==> config.mk <==
export PLATFORM = ihp-sg13g2
export DESIGN_NAME = fir_mac_seq
export DESIGN_NICKNAME = d
export VERILOG_FILES = /design/src/rtl/fir_mac_seq.sv
export SDC_FILE = /design/constraint.sdc
export NUM_CORES = 1
export LEC_CHECK = 0
export ABC_AREA = 1
export BUFFER_PORTS_ARGS = -buffer_cell sg13g2_buf_2
export CORE_ASPECT_RATIO = 1.5
export CORE_MARGIN = 20
export CORE_UTILIZATION = 36
export CTS_BUF_LIST = sg13g2_buf_8 sg13g2_buf_16
export DETAILED_ROUTE_END_ITERATION = 10
export PLACE_DENSITY = 0.57
export SLEW_MARGIN = 15
export SYNTH_ARGS = -nofsm -noshare
export SYNTH_HDL_FRONTEND = slang
export SYNTH_SLANG_ARGS = --single-unit
==> constraint.sdc <==
create_clock -name clk -period 4.4 [get_ports clk]
set_input_delay 0.22 -clock clk [delete_from_list [all_inputs] [get_ports clk]]
set_output_delay 0.22 -clock clk [all_outputs]
set_load 0.05 [all_outputs]
==> src/rtl/fir_mac_seq.sv <==
// rtl/fir_mac_seq.sv - sequential single-MAC FIR output engine with rounding and saturation
module fir_mac_seq #(
    parameter int SHIFT = 15,
    parameter int NTAP  = 33
) (
    input  logic        clk,
    input  logic        rstn,
    input  logic        start,
    output logic [5:0]  tap_sel,
    input  logic [13:0] tap_data,
    input  logic [15:0] coef,
    output logic        busy,
    output logic [15:0] y_out,
    output logic        y_valid
);

    localparam logic [1:0] S_IDLE  = 2'd0;
    localparam logic [1:0] S_MAC   = 2'd1;
    localparam logic [1:0] S_FLUSH = 2'd2;
    localparam logic [1:0] S_OUT   = 2'd3;

    localparam logic [5:0]         LAST_IDX = 6'(NTAP - 1);
    localparam logic signed [36:0] HALF     = 37'sd1 <<< (SHIFT - 1);
    localparam logic signed [36:0] SAT_HI   = 37'sd32767;
    localparam logic signed [36:0] SAT_LO   = -37'sd32768;

    logic [1:0]         state_q, state_d;
    logic [5:0]         idx_q, idx_d;
    logic signed [29:0] prod_q, prod_d;
    logic signed [35:0] acc_q, acc_d;
    logic [15:0]        y_out_q, y_out_d;
    logic               y_valid_q, y_valid_d;

    logic signed [29:0] tap_x, coef_x;
    logic signed [35:0] prod_ext;
    logic signed [36:0] acc_rnd, acc_scl;

    assign tap_x    = {{16{tap_data[13]}}, tap_data};
    assign coef_x   = {{14{coef[15]}}, coef};
    assign prod_ext = {{6{prod_q[29]}}, prod_q};

    // Extra headroom bit keeps the rounding offset from wrapping a near-full accumulator.
    assign acc_rnd = {acc_q[35], acc_q} + HALF;
    assign acc_scl = acc_rnd >>> SHIFT;

    always_comb begin
        state_d   = state_q;
        idx_d     = idx_q;
        prod_d    = prod_q;
        acc_d     = acc_q;
        y_out_d   = y_out_q;
        y_valid_d = 1'b0;
        case (state_q)
            S_IDLE: begin
                if (start) begin
                    state_d = S_MAC;
                    idx_d   = 6'd0;
                    prod_d  = '0;
                    acc_d   = '0;
                end
            end
            S_MAC: begin
                // The product pipeline lags one tap, so the add uses last cycle's product.
                prod_d = tap_x * coef_x;
                acc_d  = acc_q + prod_ext;
                idx_d  = idx_q + 6'd1;
                if (idx_q == LAST_IDX) begin
                    state_d = S_FLUSH;
                    idx_d   = 6'd0;
                end
            end
            S_FLUSH: begin
                acc_d   = acc_q + prod_ext;
                state_d = S_OUT;
            end
            S_OUT: begin
                if (acc_scl > SAT_HI) begin
                    y_out_d = 16'h7fff;
                end else if (acc_scl < SAT_LO) begin
                    y_out_d = 16'h8000;
                end else begin
                    y_out_d = acc_scl[15:0];
                end
                y_valid_d = 1'b1;
                state_d   = S_IDLE;
            end
            default: state_d = S_IDLE;
        endcase
    end

    always_ff @(posedge clk) begin
        if (!rstn) begin
            state_q   <= S_IDLE;
            idx_q     <= '0;
            prod_q    <= '0;
            acc_q     <= '0;
            y_out_q   <= '0;
            y_valid_q <= 1'b0;
        end else begin
            state_q   <= state_d;
            idx_q     <= idx_d;
            prod_q    <= prod_d;
            acc_q     <= acc_d;
            y_out_q   <= y_out_d;
            y_valid_q <= y_valid_d;
        end
    end

    assign tap_sel = (state_q == S_MAC) ? idx_q : 6'd0;
    assign busy    = (state_q != S_IDLE);
    assign y_out   = y_out_q;
    assign y_valid = y_valid_q;

endmodule

## Word-level counts from Yosys, hierarchy flattened

Cells that the tools add are included.

- Register bits: 91
- Bits of input ports: 33
- Output and inout port bits: 24
- Logic and storage cells: 40

- $add $sub $neg: 3
- Multiply operators: 1
- Order comparisons: 2
- Equality and inequality tests: 6
- Muxes and demuxes: 14
- Reductions and logical operators: 8

Operator list:

| cell | count |
|---|---|
| $pmux 36 s2 | 1 |
| $pmux 30 s2 | 1 |
| $add 36x16->37 const B | 1 |
| $add 36x30->36 | 1 |
| $mux 36 | 1 |
| $mux 16 | 2 |
| $mul 14x16->30 | 1 |
| $mux 30 | 1 |
| $gt 22x16->1 const B | 1 |
| $lt 22x16->1 const B | 1 |
| $mux 6 | 3 |
| $pmux 6 s2 | 1 |
| $pmux 2 s4 | 1 |
| $add 6x1->6 const B | 1 |
| $eq 6x6->1 const B | 1 |
| $reduce_and 2->1 | 3 |
| $reduce_bool 2->1 | 3 |
| $eq 2x2->1 const B | 2 |
| $mux 2 | 2 |
| $ne 2x2->1 const B | 2 |
| $eq 2x1->1 const B | 1 |
| $logic_not 2->1 | 1 |
| $reduce_or 2->1 | 1 |
| $mux 1 | 1 |

## Depth between registers and ports, before layout

Gate-level depths: netlist of the first run.

- Word-level depth: 4
- Mapped depth: 45
- Depth with buffers taken out: 44

## Least setup slack after synthesis of the first run

Ideal clock, no wire load.

- Path type: input port to flip-flop
- From: input port coef[5]
- To: register prod_q[29]
- Arrival time: 3164 ps
- Required time: 4276 ps
- Path slack: 1112 ps
- Stages on the path: 32
- Buffers on the path: 2
- Cells stage by stage: buf_8 buf_16 nand2_1 xnor2_1 xnor2_1 xnor2_1 xor2_1 xor2_1 xor2_1 xor2_1 xor2_1 xor2_1 xor2_1 xor2_1 xnor2_1 xor2_1 inv_1 nor2_2 nand2_2 nand2_2 nand2_2 nand2_2 nand3_1 nand2_2 nand2_2 nand2_2 nand3_1 nand2_2 nand2_2 nand2_2 nand3_1 a21oi_2

- Word-level cells in the longest chain between the ends: 2

RTL lines:

| element | RTL line | RTL |
|---|---|---|
| from (decl) | 11 | `input logic [15:0] coef,` |
| $mul 14x16->30 | 64 | `prod_d = tap_x * coef_x;` |
| $pmux 30 s2 | 53 | `case (state_q)` |
| to (signal assigned) | 102 | `prod_q <= prod_d;` |
| to (decl) | 29 | `logic signed [29:0] prod_q, prod_d;` |

Every way passes these cells.
A chain may end at the register's enable or synchronous reset.

## Worst setup path in the final report of the first run

- From: input port coef[3]
- To: register prod_q[29]

Same word-level chain as after synthesis.

==> results of run 1 <==
==> metal layers <==
| layer | global-route usage, % | wire length, um | up-vias |
|---|---|---|---|
| Metal1 | - | - | 8300 |
| Metal2 | 17.1 | 29000 | 6389 |
| Metal3 | 9.78 | 20600 | 258 |
| Metal4 | 0.136 | 1700 | 0 |
| Metal5 | 0 | 0 | - |
==> worst min-delay path, stage by stage <==
cell and delay, ns:
buf_2 0.10, o21ai_1 0.06, a21oi_1 0.03
==> registers in the layout, summed over array words and instances, names as in the netlist <==
signal   count
y_valid      1
state_q      2
acc_q       36
prod_q      30
idx_q        6
y_out       16
==> through the flow <==
stage	std cells	worst slack (ns)	power (mW)	util, %
finish	2710	0.702	9.08	37.6
global route	2710	0.266	10.0	37.6
floorplan	2651	1.11	7.48	-
CTS	2710	0.728	9.15	37.6
global placement	2688	0.548	8.19	36.5
detailed placement	2688	0.449	8.30	36.5
==> final timing paths <==
check,slack (ns),startpoint,end
worst max-delay path,0.70,coef[3],prod_q[29]
worst min-delay path,0.23,rstn,idx_q[1]
worst max register to register,0.76,prod_q[1],acc_q[34]
worst min register to register,0.31,acc_q[3],acc_q[3]
==> Yosys cell counts, drive strengths merged <==
library cell	instances
nand2	554
inv	291
xnor2	248
nor2	230
a21oi	212
xor2	177
nand3	150
o21ai	135
buf	110
nand2b	94
dfrbpq	91
nor2b	80
a21o	61
and2	54
a22oi	22
nand3b	20
nor3	19
or2	5
nand4	4
nor4	2
a221oi	1
tiehi	1
==> power by group through the flow <==
stage,combinational (mW),clock [mW],sequential [mW]
final,6.96,0.826,1.29
after global routing,7.86,0.873,1.30
after CTS,7.01,0.844,1.29
after detailed placement,6.99,0,1.30
after global placement,6.89,0,1.30
after floorplan,6.18,0,1.30
==> area by class of cell <==
class	instances	area [um^2]
repair buffers	147	1170
flip-flops and latches	91	4460
multi-input cells	2068	20500
fillers	5266	48600
inverters	291	1620
tie cells	91	660
clock buffers	17	771
clock inverters	5	27.2
==> cell families after synthesis <==
family | count (synthesis)
other cells | 1
flops | 91
compound gates | 431
simple gates | 1212
buf+inv | 401
xor+xnor | 425
==> out/metrics.csv, run 1 <==
metric,value,unit
status,finished with violations,
failing checks,max-fanout violations,
Buf/Inv on CP,4,
post-synthesis mux area share,0,%
share of post-route cells with drive strength above 1,8.49,%
"Req. time, crit path",4.50,ns
max-fanout violation count,1,
# Post-CTS Setup Buffers,0,
Hold Path Cell Cnt,3,
top cell type's share of synthesized area,15.7,%
R2R depth,37,
Ports,57,
placer congestion estimate,0.492,
Tap Cells,0,
via/cell ratio,5.52,
most frequent CP cell,nand2_2,
P_sw,4.16,mW
Worst Path Arrival,3.80,ns
die area,0.103,mm^2
TritonCTS clock tree,built,
Slew HR,83.8,%
most area-consuming cells after synthesis,"dfrbpq_1, xnor2_1, nand2_1, xor2_1, a21oi_1",
clock power share,9.1,%
measured slew at the worst slew-check pin,0.405,ns
first-pass GRT wire length,84500,um
"flops & latches, synth",91,
Pre-Repair DR Iteration Count,5,
initial antenna violation count,0,
core footprint,0.0779,mm^2
"Seq/Total Area, Yosys",15.7,%
Core Rows,90,
"Slew Viols, Final",0,
leading area contributor after synthesis,dfrbpq_1,
Logic pwr share,76.7,%
synthesized area per cell,11.1,um^2
Die Wd,269,um
Post-DP HPWL,44500,um
worst stage delay on the critical path,0.23,ns
period utilisation layout,84.1,%
die height,384,um
insertion delay to the later sink of the worst-skew pair,0.22,ns
"CTS clk-pin slew, worst paths",0.03,ns
sw frac,45.8,%
power density cells,310,mW/mm^2
Setup TNS Final,0,ns
crit start category,primary input,
Simple-Gate Fraction of Synth Area,35.7,%
drt drc,0,
Via Count,14947,
Root Driver,buf_16,
fmax,270,MHz
CP top delay family,simple AND/OR/NAND/NOR gates,
grt ovf,0,
"commonest cells after routing, fill and taps aside","nand2_1, inv_1, xnor2_1",
Area after DPL,0.0285,mm^2
number of global-route vias before repair,14839,
Final Hold Fails,0,
Detailed Route Iter0 Violations,622,
clock tree buffer depth,2,
Critical-path top delay cell,buf_1,
Final setup viols,0,
synthesized instance count,2561,
hold slack,0.234,ns
count of cell types in the netlist,34,
final wirelength,51400,um
layout net count,2740,
xor/xnor share of the synthesized area,21.8,%
post-CTS sizing,0,
CP Depth,41,
Leak,3130,nW
Finished Cell Area,0.0292,mm^2
largest net degree at the start of global routing,17,
RSZ-0062 raised after global routing,false,
complex-gate fraction of the synthesized area,15.0,%
largest family of logic cells by synthesized area,simple AND/OR/NAND/NOR gates,
WL/cell,19.0,um
Worst Skew,0.0101,ns
worst setup path class,primary input to flip-flop,
"commonest non-fill, non-tap cell in the layout",nand2_1,
Int Pwr,4.92,mW
Syn-to-layout area delta,3.14,%
starting density of the core,36.4,%
worst-path fanout max,8,
Hold Crit Class,primary input to flip-flop,
Yosys Warn Count,1,
register share of total power,14.2,%
total CTS buffers,17,
Worst setup EP type,flip-flop,
Max-Cap Viols,0,
VDD IR-drop max,15.7,mV
number of routed nets with antenna violations,0,
Port-buffer cells,56,
# clock sinks,91,
min cycle time layout,3.70,ns
diode count,0,
H-tree lvl count,4,
hold-fix buffers at CTS,0,
mapped cell area,0.0284,mm^2
Overall Global Routing Usage,6.56,%
Power figures use the tool's default switching activity.
==> inputs of run 2 (changes only) <==
ABC_AREA = 0   (was 1)
clock period = 3.45 ns   (was 4.4 ns; I/O delays follow)
==> run 2 against run 1 <==
Compared with the run above: the run still ends with max-fanout violations unresolved; die area increased by 14%; wire length increased by 42%; flip-flop and latch count unchanged; synthesized area increased by 17%; critical endpoint is now prod_q[24]; highest routed layer unchanged.
==> out/metrics.csv, run 2 <==
metric,value,unit,change
grt ovf,0,,unchanged
initial antenna violation count,0,,unchanged
Placed Cells,3469,,+29%
Final Hold Fails,0,,unchanged
status,finished with violations,,
Logic pwr share,75.1,%,-1.6 points
fmax,305,MHz,
final wirelength,72900,um,+42%
crit start category,primary input,,
"Seq/Total Area, Yosys",13.5,%,-2.2 points
starting density of the core,36.5,%,+0.059 points
"commonest non-fill, non-tap cell in the layout",buf_1,,
Slew HR,82.4,%,-1.5 points
clock tree buffer depth,2,,unchanged
Post-synth top cells,"nand2_1, xnor2_1, o21ai_1",,
first-pass GRT wire length,117000,um,+38%
worst setup path class,primary input to flip-flop,,
Worst Skew,0.00952,ns,-0.000571 ns
WL/cell,20.3,um,+7.3%
max-fanout violation count,1,,unchanged
RSZ-0062 raised after global routing,true,,
Hold Crit Class,primary input to flip-flop,,
Die Wd,287,um,+6.8%
Layout Utilization,43.5,%,+6.0 points
Leak,3360,nW,+7.6%
total CTS buffers,17,,unchanged
diode count,0,,unchanged
failing checks,max-fanout violations,,
CP startpoint,tap_data[5],,
Int Pwr,6.25,mW,+27%
most frequent CP cell,buf_1,,
Worst setup EP type,flip-flop,,
Critical Path End,prod_q[24],,
power density cells,280,mW/mm^2,-9.7%
"CTS clk-pin slew, worst paths",0.03,ns,about the same
number of global-route vias before repair,19606,,+32%
Reg area,0.00446,mm^2,unchanged
leading area contributor after synthesis,xnor2_1,,
core footprint,0.0906,mm^2,+16%
layout net count,3613,,+32%
VDD IR-drop max,8.69,mV,-45%
Root Driver,buf_16,,
most area-consuming cells after synthesis,"xnor2_1, dfrbpq_1, nand2_1, o21ai_1, buf_1",,
H-tree lvl count,4,,unchanged
worst reg2reg path startpoint,prod_q[0],,
"Slew Viols, Final",0,,unchanged
die height,411,um,+7.1%
top-count cell post-synth,nand2_1,,
die area,0.118,mm^2,+14%
top cell type's share of synthesized area,16.0,%,+0.27 points
Via Count,20890,,+40%
min cycle time layout,3.28,ns,
Area after DPL,0.0370,mm^2,+30%
Detailed Route Iter0 Violations,1001,,+61%
worst-path fanout max,8,,unchanged
Setup TNS Final,0,ns,unchanged
# clock sinks,91,,unchanged
P_sw,4.80,mW,+16%
mapped cell area,0.0331,mm^2,+17%
share of post-route cells with drive strength above 1,8.37,%,-0.11 points
Port-buffer cells,56,,unchanged
largest net degree at the start of global routing,17,,unchanged
worst stage delay on the critical path,0.18,ns,-0.05 ns
Finished Cell Area,0.0394,mm^2,+35%
register share of total power,15.4,%,+1.2 points
Pre-Repair DR Iteration Count,5,,unchanged
synthesized instance count,2920,,+14%
Post-DP HPWL,61400,um,+38%
measured slew at the worst slew-check pin,0.442,ns,+0.0370 ns
placer congestion estimate,0.499,,+1.4%
Overall Global Routing Usage,7.82,%,+1.3 points
final-layout fill cell count,5943,,+13%
Final setup viols,0,,unchanged
Reg with most FFs,acc_q,,
drt drc,0,,unchanged
"flops & latches, synth",91,,unchanged
insertion delay to the later sink of the worst-skew pair,0.22,ns,about the same
r2r setup slk,0.47,ns,-0.29 ns
hold-fix buffers at CTS,0,,unchanged
Ports,57,,unchanged
Final Non-Filler Cells,3583,,+32%
number of routed nets with antenna violations,0,,unchanged
count of cell types in the netlist,36,,+5.9%
Final WS setup,0.173,ns,-0.528 ns
R2R depth,21,,-43%
sw frac,43.5,%,-2.3 points
Worst Path Arrival,3.37,ns,-0.43 ns
"commonest cells after routing, fill and taps aside","buf_1, nand2_1, xnor2_1",,
clock power share,9.5,%,+0.4 points
"Req. time, crit path",3.54,ns,-0.96 ns
synthesized area per cell,11.3,um^2,+2.2%
Max-Cap Viols,0,,unchanged
R2R Path End,acc_q[32],,
via/cell ratio,5.83,,+5.7%
Hold Path Cell Cnt,3,,unchanged
Tap Cells,0,,unchanged
max reg flops,36,,unchanged
Critical-path top delay cell,or3_1,,
Yosys Warn Count,1,,unchanged
Syn-to-layout area delta,19.3,%,
TritonCTS clock tree,built,,
"Top FF cell, synth",dfrbpq_1,,
pre-CTS setup slack,-0.254,ns,-0.703 ns
period utilisation layout,95.0,%,
Core Rows,97,,+7.8%
area of the multi-input gates,0.0249,mm^2,+21%
[run 2: cell types whose count changed in the layout (fill, tap and decap cells not counted), moves of 77 or more]
cell,before,now
a22oi_1,22,99
buf_1,89,680
inv_1,282,87
nand2_2,108,15
o21ai_1,135,313
xnor2_1,248,364
[run 2: cell families (layout without fill, tap and decap cells)]
family | count (synthesis) | count (layout) | share of synthesized area [%]
AO/OA/AOI/OAI | 734 | 734 | 22.4
flip-flops | 91 | 91 | 13.5
other | 1 | 91 | 0.0220
AND/OR/NAND/NOR | 1161 | 1161 | 29.8
buffers and inverters | 431 | 1004 | 12.1
XOR/XNOR | 484 | 484 | 21.3
multiplexers | 18 | 18 | 0.988
[run 2: worst min-delay path by stage]
stage	startpoint	end	slack, ns
finish	rstn	idx_q[1]	0.16
global route	rstn	idx_q[1]	0.16
CTS	rstn	idx_q[5]	0.15
detailed placement	prod_q[25]	prod_q[25]	0.28
global placement	prod_q[25]	prod_q[25]	0.28
floorplan	prod_q[25]	prod_q[25]	0.26
[run 2: final cells by class]
type	count	area share, %
Tie cell	91	1.67
Sequential cell	91	11.3
Clock buffer	17	1.96
Inverter	82	1.13
Clock inverter	5	0.0690
Timing Repair Buffer	900	20.8
Multi-Input combinational cell	2397	63.0
[run 2: per-layer routing]
layer   part of all wire [%]  routed length [um]  global-route usage [%]  up-vias
Metal5                     0                   0                       0        -
Metal4                   5.0                3630                   0.189        0
Metal3                    39               28100                    11.3      585
Metal2                    56               41100                    20.7     9272
Metal1                     -                   -                       -    11033
[run 2: power groups by stage]
stage                     clock network, mW  registers, mW  logic, mW
after floorplan                           0           1.65       5.67
after global placement                    0           1.71       7.65
after detailed placement                  0           1.71       7.85
after CTS                              1.07           1.70       7.87
after global routing                   1.10           1.71       9.21
final                                  1.05           1.70       8.31
[run 2: critical path: cells and delay by family]
family                    cells  cell delay (ns)
AOI/OAI and AO/OA             7             0.78
xor gates and xnor gates      4             0.57
buffers and inverters        10             0.89
and+or+nand+nor               8             0.96
[run 2: repair_timing]
item	CTS	global route
endpoints found under the setup margin	0	19
resized for setup	0	158
setup buffers	0	92
[run 2: stage by stage]
stage                     power, mW  hold WS (ns)
after floorplan                7.32         0.262
after CTS                      10.6         0.146
after global placement         9.36         0.277
after detailed placement       9.56         0.285
final                          11.1         0.156
after global routing           12.0         0.158
==> inputs of run 3 (changes only) <==
CORE_ASPECT_RATIO = not set   (was 1.5)
RECOVER_POWER = 100   (was not set)
REMOVE_ABC_BUFFERS = 1   (was not set)
==> run 3 against run 2 <==
Compared with the run above: the flow still finishes with violations (max-fanout violations); combinational power fell by 8.4%; wire length fell by 3.0%; hold slack improved by 0.046 ns; utilization fell by 2.6 points; sequential share of layout area rose by 0.77 points; global-route usage fell by 0.22 points; die area fell by 0.42%; cell count fell by 6.8%; via count fell by 3.9%; largest power group unchanged.
==> out/metrics.csv, run 3 (same netlist as run 2, synthesis figures left out) <==
metric,value,unit,change
failing checks,max-fanout violations,,
number of routed nets with antenna violations,0,,unchanged
worst stage delay on the critical path,0.18,ns,about the same
"commonest cells after routing, fill and taps aside","buf_1, nand2_1, xnor2_1",,
layout net count,3368,,-6.8%
Worst Path Arrival,3.39,ns,+0.02 ns
die height,343,um,-17%
Slew HR,82.4,%,about the same
"Slew Viols, Final",0,,unchanged
worst-path fanout max,8,,unchanged
VDD IR-drop max,27.7,mV,+220%
fmax,303,MHz,-0.69%
Worst setup EP type,flip-flop,,
WL/cell,21.2,um,+4.1%
Overall Global Routing Usage,7.60,%,-0.22 points
Max-Cap Viols,0,,unchanged
placer congestion estimate,0.486,,-2.5%
Post-DP HPWL,59500,um,-3.1%
grt ovf,0,,unchanged
clock tree buffer depth,2,,unchanged
Critical-path top delay cell,nand4_1,,
Die Wd,343,um,+19%
Root Driver,buf_16,,
status,finished with violations,,
core footprint,0.0903,mm^2,-0.37%
diode count,0,,unchanged
power density cells,280,mW/mm^2,about the same
Worst Skew,0.00771,ns,-0.00181 ns
insertion delay to the later sink of the worst-skew pair,0.22,ns,about the same
Detailed Route Iter0 Violations,1007,,+0.60%
"commonest non-fill, non-tap cell in the layout",buf_1,,
starting density of the core,36.6,%,+0.14 points
measured slew at the worst slew-check pin,0.440,ns,-0.00199 ns
drt drc,0,,unchanged
Tap Cells,0,,unchanged
max-fanout violation count,1,,unchanged
# clock sinks,91,,unchanged
die area,0.118,mm^2,-0.42%
largest net degree at the start of global routing,17,,unchanged
final wirelength,70700,um,-3.0%
Layout Utilization,40.9,%,-2.6 points
Hold Crit Class,primary input to flip-flop,,
initial antenna violation count,0,,unchanged
Final setup viols,0,,unchanged
H-tree lvl count,4,,unchanged
max reg flops,36,,unchanged
most frequent CP cell,o21ai_1,,
"CTS clk-pin slew, worst paths",0.02,ns,about the same
Core Rows,79,,-19%
"Req. time, crit path",3.54,ns,about the same
Syn-to-layout area delta,11.7,%,
via/cell ratio,6.01,,+3.1%
Pre-Repair DR Iteration Count,5,,unchanged
crit start category,primary input,,
Finished Cell Area,0.0369,mm^2,-6.4%
period utilisation layout,95.6,%,+0.66 points
Reg with most FFs,acc_q,,
worst setup path class,primary input to flip-flop,,
hold-fix buffers at CTS,0,,unchanged
TritonCTS clock tree,built,,
Final Hold Fails,0,,unchanged
first-pass GRT wire length,113000,um,-3.2%
Ports,57,,unchanged
Via Count,20070,,-3.9%
share of post-route cells with drive strength above 1,6.35,%,-2.0 points
number of global-route vias before repair,19147,,-2.3%
Port-buffer cells,56,,unchanged
Area after DPL,0.0351,mm^2,-5.2%
total CTS buffers,17,,unchanged
Leak,3480,nW,+3.5%
min cycle time layout,3.30,ns,+0.0228 ns
## run 3: cell types whose count changed in the layout (fill, tap and decap cells not counted), moves of 2 or more
cell / change
nor3_2: -7
a21oi_1: +7
a21oi_2: -7
buf_2: -34
a21o_1: -2
a21o_2: +2
nor3_1: +7
buf_4: -7
buf_8: -32
buf_1: -172
## run 3: what timing repair did
item / 4_1_cts / 5_1_grt
resized for setup: 0 / 79
endpoints found under the setup margin: 0 / 13
setup buffers: 0 / 87
## run 3: path summary, 6_finish.rpt
kind              slack (ns)          to       start  cells after the start
setup / recovery        0.15  prod_q[29]     coef[6]                     30
hold reg to reg         0.30  prod_q[25]  prod_q[25]                      2
setup reg to reg        0.31   acc_q[30]   prod_q[0]                     20
hold / removal          0.20  prod_q[29]        rstn                      3
## run 3: worst max-delay path: cells and delay by family
kind / cells / cell delay [ns]
AO/OA/AOI/OAI: 12 / 1.20
XOR/XNOR: 2 / 0.29
buffers and inverters: 11 / 1.18
AND/OR/NAND/NOR: 5 / 0.55
## run 3: stage by stage
stage,hold WS (ns),total power [mW],setup slack (ns),std cells,TNS [ns]
CTS,0.194,10.1,0.0695,3251,0
global placement,0.294,8.81,-0.107,3229,-0.555
detailed placement,0.299,8.98,-0.152,3229,-0.778
finish,0.202,10.4,0.150,3338,0
global route,0.216,11.3,-0.0993,3338,-0.613
floorplan,0.257,6.85,0.346,2661,0
## run 3: power by group
part           switching [mW]  internal (mW)  total (mW)
sequential             0.0907           1.61        1.70
clock                   0.331          0.715        1.05
combinational            4.14           3.46        7.61
total                    4.56           5.79        10.4
## run 3: final cells by class
type                       count  area (um^2)
clock buffer                  17          771
fill                        5963        53400
clock inverter                 5         27.2
tie                           91          660
sequential                    91         4460
inverter                      82          446
timing repair buffer         655         5800
multi-input combinational   2397        24800
## run 3: per-layer routing
layer	vias to the layer above	GRT usage (%)	wire length, um
Metal5	-	0	0
Metal4	0	0.0830	2740
Metal3	493	12.5	31400
Metal2	9041	18.5	36500
Metal1	10536	-	-
